`src/rtl/conn_setup_sequencer_pkg.sv`:
```
// Shared types for the connection-setup sequencer: command codes, request record,
// FSM states and the frame-sequence helpers.
package conn_setup_sequencer_pkg;

    typedef enum logic [2:0] {
        CMD_CONN_ID        = 3'd0,
        CMD_OPEN           = 3'd1,
        CMD_DEST_IPV4      = 3'd2,
        CMD_DEST_PORT      = 3'd3,
        CMD_CLIENT_FLOW_ID = 3'd4,
        CMD_QP_FIELDS      = 3'd5,
        CMD_ENABLE         = 3'd6
    } cmd_e;

    typedef struct packed {
        logic        open;
        logic [31:0] conn_id;
        logic [31:0] dest_ip;
        logic [15:0] dest_port;
        logic [15:0] client_flow_id;
        logic [63:0] qp_fields;
    } req_rec_t;

    typedef enum logic [1:0] {ST_IDLE, ST_ISSUE, ST_WAIT, ST_RESP} state_e;

    // Frame index within a sequence -> command code; a close skips the address frames.
    function automatic cmd_e frame_code(input logic open, input logic [2:0] idx);
        if (open)
            return (idx >= 3'd6) ? CMD_ENABLE : cmd_e'(idx);
        case (idx)
            3'd0:    return CMD_CONN_ID;
            3'd1:    return CMD_OPEN;
            default: return CMD_ENABLE;
        endcase
    endfunction

    function automatic logic [63:0] frame_data(input req_rec_t rec, input cmd_e code);
        case (code)
            CMD_CONN_ID:        return {32'b0, rec.conn_id};
            CMD_OPEN:           return {63'b0, rec.open};
            CMD_DEST_IPV4:      return {32'b0, rec.dest_ip};
            CMD_DEST_PORT:      return {48'b0, rec.dest_port};
            CMD_CLIENT_FLOW_ID: return {48'b0, rec.client_flow_id};
            CMD_QP_FIELDS:      return rec.qp_fields;
            default:            return 64'b0;
        endcase
    endfunction

endpackage

```
`src/rtl/conn_setup_sequencer_rr_arbiter.sv`:
```
// Combinational round-robin arbiter: first valid request at or after the pointer wins.
module conn_setup_sequencer_rr_arbiter #(
    parameter int NUM_REQ = 2,
    parameter int IW      = (NUM_REQ > 1) ? $clog2(NUM_REQ) : 1
) (
    input  logic [NUM_REQ-1:0] i_req,
    input  logic [IW-1:0]      i_ptr,
    output logic [NUM_REQ-1:0] o_grant,
    output logic [IW-1:0]      o_idx,
    output logic               o_any
);

    logic [IW:0] w_k;

    always_comb begin
        o_grant = '0;
        o_idx   = '0;
        o_any   = 1'b0;
        w_k     = '0;
        for (int i = 0; i < NUM_REQ; i++) begin
            w_k = {1'b0, i_ptr} + (IW+1)'(i);
            if (w_k >= (IW+1)'(NUM_REQ))
                w_k = w_k - (IW+1)'(NUM_REQ);
            if (!o_any && i_req[w_k[IW-1:0]]) begin
                o_any                 = 1'b1;
                o_grant[w_k[IW-1:0]]  = 1'b1;
                o_idx                 = w_k[IW-1:0];
            end
        end
    end

endmodule

```
`src/rtl/conn_setup_sequencer.sv`:
```
// Shares the RPC unit's connection-setup port between requesters: arbitrates, serialises
// a request into command frames, waits for status (or times out) and returns a response.
module conn_setup_sequencer
    import conn_setup_sequencer_pkg::*;
#(
    parameter int NUM_REQ        = 2,
    parameter int TIMEOUT_CYCLES = 1024,
    parameter int REQ_W          = 161
) (
    input  logic                     clk,
    input  logic                     reset,
    input  logic [NUM_REQ-1:0]       req_valid_in,
    input  logic [NUM_REQ*REQ_W-1:0] req_data_in,
    output logic [NUM_REQ-1:0]       req_ready_out,
    output logic                     setup_en_out,
    output logic [2:0]               setup_cmd_out,
    output logic [63:0]              setup_data_out,
    input  logic                     status_valid_in,
    input  logic                     status_error_in,
    output logic [NUM_REQ-1:0]       resp_valid_out,
    output logic                     resp_error_out,
    output logic                     resp_timeout_out,
    output logic                     busy_out
);

    localparam int IW = (NUM_REQ > 1) ? $clog2(NUM_REQ) : 1;
    localparam int TW = $clog2(TIMEOUT_CYCLES);

    state_e               r_state, w_state_nxt;
    logic [IW-1:0]        r_ptr, w_ptr_nxt;
    logic [NUM_REQ-1:0]   r_gnt, w_gnt_nxt;
    req_rec_t             r_rec, w_rec_nxt;
    logic [2:0]           r_step, w_step_nxt;
    logic [TW-1:0]        r_tmo, w_tmo_nxt;
    logic                 r_err, w_err_nxt, r_to, w_to_nxt;
    logic                 r_en, w_en_nxt;
    cmd_e                 r_cmd, w_cmd_nxt, w_code;
    logic [63:0]          r_data, w_data_nxt;

    logic [NUM_REQ-1:0]   w_arb_gnt;
    logic [IW-1:0]        w_arb_idx;
    logic                 w_arb_any;
    req_rec_t             w_req_rec;

    conn_setup_sequencer_rr_arbiter #(.NUM_REQ(NUM_REQ), .IW(IW)) u_arb (
        .i_req   (req_valid_in),
        .i_ptr   (r_ptr),
        .o_grant (w_arb_gnt),
        .o_idx   (w_arb_idx),
        .o_any   (w_arb_any)
    );

    assign w_req_rec = req_rec_t'(req_data_in[w_arb_idx*REQ_W +: REQ_W]);

    always_comb begin
        w_state_nxt   = r_state;
        w_ptr_nxt     = r_ptr;
        w_gnt_nxt     = r_gnt;
        w_rec_nxt     = r_rec;
        w_step_nxt    = r_step;
        w_tmo_nxt     = r_tmo;
        w_err_nxt     = r_err;
        w_to_nxt      = r_to;
        w_en_nxt      = 1'b0;
        w_cmd_nxt     = r_cmd;
        w_data_nxt    = r_data;
        w_code        = CMD_CONN_ID;
        req_ready_out = '0;
        case (r_state)
            ST_IDLE: begin
                // Reset is folded in so the combinational accept never pulses during reset.
                if (!reset && w_arb_any) begin
                    req_ready_out = w_arb_gnt;
                    w_gnt_nxt     = w_arb_gnt;
                    w_rec_nxt     = w_req_rec;
                    w_ptr_nxt     = (w_arb_idx == IW'(NUM_REQ-1)) ? '0 : w_arb_idx + IW'(1);
                    w_step_nxt    = 3'd0;
                    w_en_nxt      = 1'b1;
                    w_cmd_nxt     = CMD_CONN_ID;
                    w_data_nxt    = frame_data(w_req_rec, CMD_CONN_ID);
                    w_state_nxt   = ST_ISSUE;
                end
            end
            ST_ISSUE: begin
                if (r_cmd == CMD_ENABLE) begin
                    w_tmo_nxt   = '0;
                    w_state_nxt = ST_WAIT;
                end else begin
                    w_code     = frame_code(r_rec.open, r_step + 3'd1);
                    w_step_nxt = r_step + 3'd1;
                    w_en_nxt   = 1'b1;
                    w_cmd_nxt  = w_code;
                    w_data_nxt = frame_data(r_rec, w_code);
                end
            end
            ST_WAIT: begin
                if (status_valid_in) begin
                    w_err_nxt   = status_error_in;
                    w_to_nxt    = 1'b0;
                    w_state_nxt = ST_RESP;
                end else if (r_tmo == TW'(TIMEOUT_CYCLES-1)) begin
                    w_err_nxt   = 1'b1;
                    w_to_nxt    = 1'b1;
                    w_state_nxt = ST_RESP;
                end else begin
                    w_tmo_nxt = r_tmo + TW'(1);
                end
            end
            ST_RESP: begin
                w_tmo_nxt   = '0;
                w_step_nxt  = 3'd0;
                w_state_nxt = ST_IDLE;
            end
            default: w_state_nxt = ST_IDLE;
        endcase
    end

    always_ff @(posedge clk) begin
        if (reset) begin
            r_state <= ST_IDLE;
            r_ptr   <= '0;
            r_gnt   <= '0;
            r_rec   <= '0;
            r_step  <= '0;
            r_tmo   <= '0;
            r_err   <= 1'b0;
            r_to    <= 1'b0;
            r_en    <= 1'b0;
            r_cmd   <= CMD_CONN_ID;
            r_data  <= '0;
        end else begin
            r_state <= w_state_nxt;
            r_ptr   <= w_ptr_nxt;
            r_gnt   <= w_gnt_nxt;
            r_rec   <= w_rec_nxt;
            r_step  <= w_step_nxt;
            r_tmo   <= w_tmo_nxt;
            r_err   <= w_err_nxt;
            r_to    <= w_to_nxt;
            r_en    <= w_en_nxt;
            r_cmd   <= w_cmd_nxt;
            r_data  <= w_data_nxt;
        end
    end

    assign setup_en_out     = r_en;
    assign setup_cmd_out    = r_cmd;
    assign setup_data_out   = r_data;
    assign resp_valid_out   = (r_state == ST_RESP) ? r_gnt : '0;
    assign resp_error_out   = (r_state == ST_RESP) & r_err;
    assign resp_timeout_out = (r_state == ST_RESP) & r_to;
    assign busy_out         = (r_state != ST_IDLE);

endmodule

```
`config.mk`:
```
export PLATFORM = asap7
export DESIGN_NAME = conn_setup_sequencer
export DESIGN_NICKNAME = d
export VERILOG_FILES = /design/src/rtl/conn_setup_sequencer_pkg.sv /design/src/rtl/conn_setup_sequencer_rr_arbiter.sv /design/src/rtl/conn_setup_sequencer.sv
export SDC_FILE = /design/constraint.sdc
export NUM_CORES = 1
export LEC_CHECK = 0
export ABC_CLOCK_PERIOD_IN_PS = 349
export BUFFER_PORTS_ARGS = -buffer_cell BUFx2_ASAP7_75t_R
export CAP_MARGIN = 30
export CORE_MARGIN = 1
export CORE_UTILIZATION = 37
export CORNER = TC
export DETAILED_ROUTE_END_ITERATION = 16
export RECOVER_POWER = 50
export SYNTH_ARGS = -nofsm -noshare
export SYNTH_HDL_FRONTEND = slang
export SYNTH_HIERARCHICAL = 1
export SYNTH_MINIMUM_KEEP_SIZE = 0
export SYNTH_SLANG_ARGS = --single-unit
```
`constraint.sdc`:
```
# times in ps, capacitances in fF
create_clock -name clk -period 349 [get_ports clk]
set_input_delay 69.8 -clock clk [delete_from_list [all_inputs] [get_ports clk]]
set_output_delay 69.8 -clock clk [all_outputs]
set_load 1 [all_outputs]
```
==> flow_summary.ini, run 1 <==
[place]
gp_congestion = 0.569
numPortBuffers = 402
dpl.hpwl_um = 3610
place_inst = 1928

[yosys]
syn-cell-area_um2 = 187
synth_area_leaders = DFFHQNx1 39%, OA211x2 12%, AND2x2 8.5%
synth_area_leader_cell = DFFHQNx1
ys_seq_elements = 249
synth-seq-area-share_pct = 38.9
netlist.area_leader.share_pct = 38.9
synthDistinctLibCells = 37
synth_nets = 1774
synth_warnings = 33
synth_cells = 1446
syn_area_per_cell_um2 = 0.129

[die]
start_util_pct = 37.6
row_count = 82
ios = 403
die_x_um = 24.5
core_area_um2 = 496
dieHeight_um = 24.5
dieArea_um2 = 599

[status]
status = completed

[pwr]
power_density_mw_per_mm2 = 10500
power.leakage_nw = 201
vdd_drop_max_mv = 3.73

[sta]
timing.fmax_ghz = 2.93
rsz0062_at_grt = no
post-route-period-util_pct = 97.7
slew_viol_final = 0
finClkSkew_ps = 9.31
timing.slew.headroom_pct = 6.30
finalSetupViolCount = 0
fin_crit_ps = 341
hold_viol = 0
setup_tns_ps = 0
worst_pin_slew_ps = 300

[clocking]
clk_path_buf_depth = 3
cts.sinks = 249
cts.htree.levels = 1
cts_tree = done
cts_inserted_buffers = 16
cts-root-buf = BUFx8
cts.reportedPaths.clkPinSlew_ps = 17
cts_hold_buf = 0
clock_latency_ps = 86

[finish]
nNetsFinal = 2113
multi_input_area_um2 = 98.9
layout_commonest_cell = BUFx2
syn2layout_area_growth_pct = 19.2
fin_cells = 1959
antennaDiodeCount = 0
layout_common_cells = 414 x BUFx2, 247 x DFFHQNx1, 190 x OA211x2, 181 x AND2x2, 170 x NAND2x1
drive_gt1_share_pct = 53.2
n_fill_cell = 2536
register_area_um2 = 72.6

[global_route]
grtUsageTotal_pct = 9.66
grt_first_pass_wirelength_um = 7380
grt_max_degree = 200
grt_pass1_vias = 14024
grt_overflow_total = 0

[critical_path]
end_kind = output port
cp_max_fo = 59
path_class = reg -> out
required_ps = 279
worst_setup_path_start_kind = flop
cp.arrival_ps = 271

[drt]
vias = 14662
dr.pass1.iters = 4
initialDrtViolationCount = 290
vias_per_cell = 7.48
wl_per_cell_um = 2.52
postRouteAntennaNets = 0
drc = 0
totalWireLength_um = 4940

[hold_path]
hp-class = in -> reg

[job]
max_cap_violations = 0
## synth_stat cells (all sizes together)
cell    number
AND2       183
OA222       31
OAI22       40
OR3         18
AO32        14
OA211      190
AO31         1
NOR2        24
NAND3        1
AND3         5
OR2         21
XOR2         1
OR4          7
DFFHQN     249
OA22         1
INV        104
XNOR2        1
BUF        131
AND4         3
AOI211      18
OAI21       20
AO21       167
MAJ          1
OR5          1
AOI21        5
AO22         1
NAND2      171
OA21        37
## worst paths after layout
kind         slack, ps  depth (start not counted)                               to              startpoint
max                  8                          5                 req_ready_out[1]      r_ptr$_SDFFE_PP0P_
min reg2reg         63                          2  setup_data_out[42]$_SDFFE_PP0P_  r_rec[42]$_SDFFE_PP0P_
max reg2reg         12                          9  setup_data_out[13]$_SDFFE_PP0P_      r_ptr$_SDFFE_PP0P_
min                 21                          3            r_tmo[7]$_SDFFE_PP0P_         status_valid_in
## where the power goes
| part | switching, mW | internal (mW) |
|---|---|---|
| registers | 0.0650 | 1.00 |
| clock network | 0.319 | 0.349 |
| logic | 0.292 | 0.316 |
| total | 0.676 | 1.67 |
## metal layers
metal / track usage (%) / routed length [µm]
M2: 22.6 / 1980
M3: 18.5 / 2200
M4: 3.34 / 473
M5: 2.90 / 280
M6: 0 / 0
M7: 0 / 0
## flip-flops by register name, indices dropped and copies added (netlist names)
register,flops
r_rec,161
r_err,1
r_to,1
setup_cmd_out,3
r_step,3
r_tmo,10
r_gnt,2
setup_en_out,1
r_ptr,1
setup_data_out,64
r_state,2
## worst max-delay path, cell delays in order (launching register included)
cell	delay, ps
DFFHQNx1	58
INVx1	17
OA21x2	30
BUFx10	27
AND2x4	27
BUFx2	19
## through the flow
stage	total power [mW]	util (%)	setup slack [ps]	cell area [µm²]	hold slack [ps]
floorplan	1.56	-	59.4	187	62.1
detailed placement	1.71	43.6	14.7	216	65.4
global placement	1.70	43.6	15.9	216	64.0
global route	2.41	44.9	0.767	223	17.5
CTS	2.36	45.0	2.33	223	16.1
finish	2.34	44.9	7.99	223	20.6
## cell families after synthesis
| logic type | Yosys count | share of synthesized area (%) |
|---|---|---|
| AO/OA/AOI/OAI | 525 | 32.1 |
| XOR/XNOR | 2 | 0.172 |
| adder cells (fa/ha/maj) | 1 | 0.0702 |
| buffers and inverters | 235 | 8.15 |
| flip-flops | 249 | 38.9 |
| AND/OR/NAND/NOR | 434 | 20.6 |
## layout make-up
class / count / area share [%]
Multi-Input combinational cell: 962 / 44.4
Sequential cell: 249 / 32.6
Timing Repair Buffer: 452 / 15.7
Clock buffer: 23 / 2.57
Tap cell: 164 / 2.15
Inverter: 104 / 2.10
Clock inverter: 5 / 0.445
## what timing repair did
item | in CTS | in global routing
gates resized for setup | 4 | 1
endpoints found under the setup margin | 2 | 2
hold endpoints to repair | 0 | 0
setup buffers | 2 | 2
pin swaps | 1 | 2
Power figures use the tool's default switching activity.
==> run 2, diff against run 1 <==
--- a/config.mk
+++ b/config.mk
@@ -6,7 +6,7 @@
 export NUM_CORES = 1
 export LEC_CHECK = 0
 export ABC_CLOCK_PERIOD_IN_PS = 349
-export BUFFER_PORTS_ARGS = -buffer_cell BUFx2_ASAP7_75t_R
+export BUFFER_PORTS_ARGS = -buffer_cell BUFx4_ASAP7_75t_R
 export CAP_MARGIN = 30
 export CORE_MARGIN = 1
 export CORE_UTILIZATION = 37
==> run 2 against run 1 <==
Effect of this change:
- clock power increased by 2%
- via count decreased by 1.1%
- non-clock buffer count decreased by 4
- cell count decreased by 0.20%
- hold slack improved by 4.4 ps
- total power increased by 2.8%
- cell area increased by 5.0%
- count of clock-buffer cells in the layout unchanged
- utilization increased by 2.3 points
- combinational power increased by 8.1%
==> flow_summary.ini, run 2 (same netlist as run 1, synthesis figures left out) <==
[status]
status = completed

[die]
row_count = 82
core_area_um2 = 496
die_x_um = 24.5
dieArea_um2 = 599
start_util_pct = 37.6
dieHeight_um = 24.5
ios = 403

[pwr]
swShare_pct = 27.9
switchingPower_uw = 671
p_seq_share_pct = 44.4
p_clk_share_pct = 28.3
vdd_drop_max_mv = 3.85
power.leakage_nw = 224
p_int_mw = 1.74
power_density_mw_per_mm2 = 10300
p_comb_share_pct = 27.3
totalPowerFinal_mw = 2.41

[critical_path]
cp.arrival_ps = 410
cpMaxStageDelayCell = BUFx4
crit_chain = BUFx2 > NAND2x1 > OR3x1 > BUFx2 > BUFx4 > NAND2x1 > OA211x2
worst_r2r_startpoint = r_state[0]$_SDFFE_PP0P_
crit_buf_inv = 3
path_class = reg -> reg
end_kind = flop
crit_start = r_state[0]$_SDFFE_PP0P_
required_ps = 418
critPathMaxStageDelay_ps = 69
cp_max_fo = 55
worst_setup_path_start_kind = flop
cp_top_family = buffers and inverters

[finish]
antennaDiodeCount = 0
register_area_um2 = 72.6
n_fill_cell = 2548
syn2layout_area_growth_pct = 25.2
layout_common_cells = 403 x BUFx4, 247 x DFFHQNx1, 190 x OA211x2, 182 x AND2x2, 171 x NAND2x1
multi_input_area_um2 = 98.8
largest_reg_flops = 161
nNetsFinal = 2109
largest_register = r_rec
drive_gt1_share_pct = 53.0
layout_commonest_cell = BUFx4

[drt]
wl_per_cell_um = 2.56
postRouteAntennaNets = 0
vias_per_cell = 7.42
totalWireLength_um = 5000
initialDrtViolationCount = 371
drc = 0
dr.pass1.iters = 4
vias = 14501

[place]
dpl.hpwl_um = 3640
gp_congestion = 0.562
numPortBuffers = 402

[sta]
finalSetupViolCount = 0
timing.fmax_ghz = 2.93
hold_viol = 0
finClkSkew_ps = 7.55
slew_viol_final = 0
timing.slew.headroom_pct = 15.9
worst_pin_slew_ps = 269
rsz0062_at_grt = no
timing.hold.ws_ps = 25.0
setup_tns_ps = 0
post-route-period-util_pct = 97.8
fin_crit_ps = 341

[job]
max_cap_violations = 0

[global_route]
grtUsageTotal_pct = 9.81
grt_max_degree = 200
grt_first_pass_wirelength_um = 7480
grt_overflow_total = 0
grt_pass1_vias = 13779

[clocking]
cts_inserted_buffers = 16
clk_path_buf_depth = 3
cts-root-buf = BUFx8
cts.reportedPaths.clkPinSlew_ps = 17
clock_latency_ps = 85
cts.sinks = 249
cts_tree = done
cts.htree.levels = 1

[hold_path]
hp-class = in -> reg
hold_path_startpoint = status_valid_in
## run 2: cell count changes in the layout (fill, tap and decap cells not counted), sizes merged
cell / delta
INV: +1
BUF: -4
CKINVDC: -1
## run 2: worst paths after layout
| check | to | slack (ps) | depth (start not counted) |
|---|---|---|---|
| max reg2reg | r_rec[112]$_SDFFE_PP0P_ | 8 | 7 |
| max | r_rec[112]$_SDFFE_PP0P_ | 8 | 7 |
| min reg2reg | setup_data_out[42]$_SDFFE_PP0P_ | 62 | 2 |
| min | r_tmo[7]$_SDFFE_PP0P_ | 25 | 3 |
## run 2: routing by layer
metal / vias to the layer above / share of wire, % / routed length (µm) / global-route usage, %
M6: 0 / 0 / 0 / 0
M1: 5726 / - / - / -
M7: - / 0 / 0 / 0
M2: 7715 / 40 / 2010 / 22.7
M3: 810 / 44 / 2210 / 18.4
M4: 248 / 9.5 / 475 / 3.86
M5: 2 / 6.2 / 311 / 3.22
## run 2: what timing repair did
action / CTS / global route
pin swaps: 2 / 0
hold buffers: 0 / 0
setup endpoints to repair: 3 / 1
gates resized for setup: 3 / 4
setup buffers: 5 / 0
hold endpoints to repair: 0 / 0
## run 2: worst reg2reg max path: cells and delay by family, from the launching register on
family | cells | stage delay (ps)
buf+inv | 3 | 138
flops | 1 | 59
compound gates | 1 | 31
simple gates | 3 | 98
## run 2: power groups by stage
| stage | registers [mW] | logic, mW | clock network (mW) |
|---|---|---|---|
| floorplan | 1.09 | 0.477 | 0 |
| global placement | 1.10 | 0.654 | 0 |
| detailed placement | 1.10 | 0.657 | 0 |
| CTS | 1.07 | 0.664 | 0.688 |
| global route | 1.07 | 0.690 | 0.713 |
| finish | 1.07 | 0.656 | 0.681 |
## run 2: final cells by class
type                    instances  area share, %
well taps                     164           2.05
clock buffers                  23           2.56
inverters                     104           1.98
repair buffers                448           19.8
multi-input cells             962           42.2
clock inverters                 5          0.287
flip-flops and latches        249           31.1
## run 2: per-stage QoR
| step | std cells | setup slack (ps) | utilization [%] | instance area, µm² |
|---|---|---|---|---|
| 2_1_floorplan | 1446 | 59.4 | - | 187 |
| 3_3_place_gp | 1922 | 22.0 | 45.8 | 227 |
| 3_5_place_dp | 1922 | 17.4 | 45.8 | 227 |
| 4_1_cts | 1955 | 1.90 | 47.3 | 235 |
| 5_1_grt | 1955 | 0.693 | 47.1 | 234 |
| 6_report | 1955 | 7.68 | 47.1 | 234 |
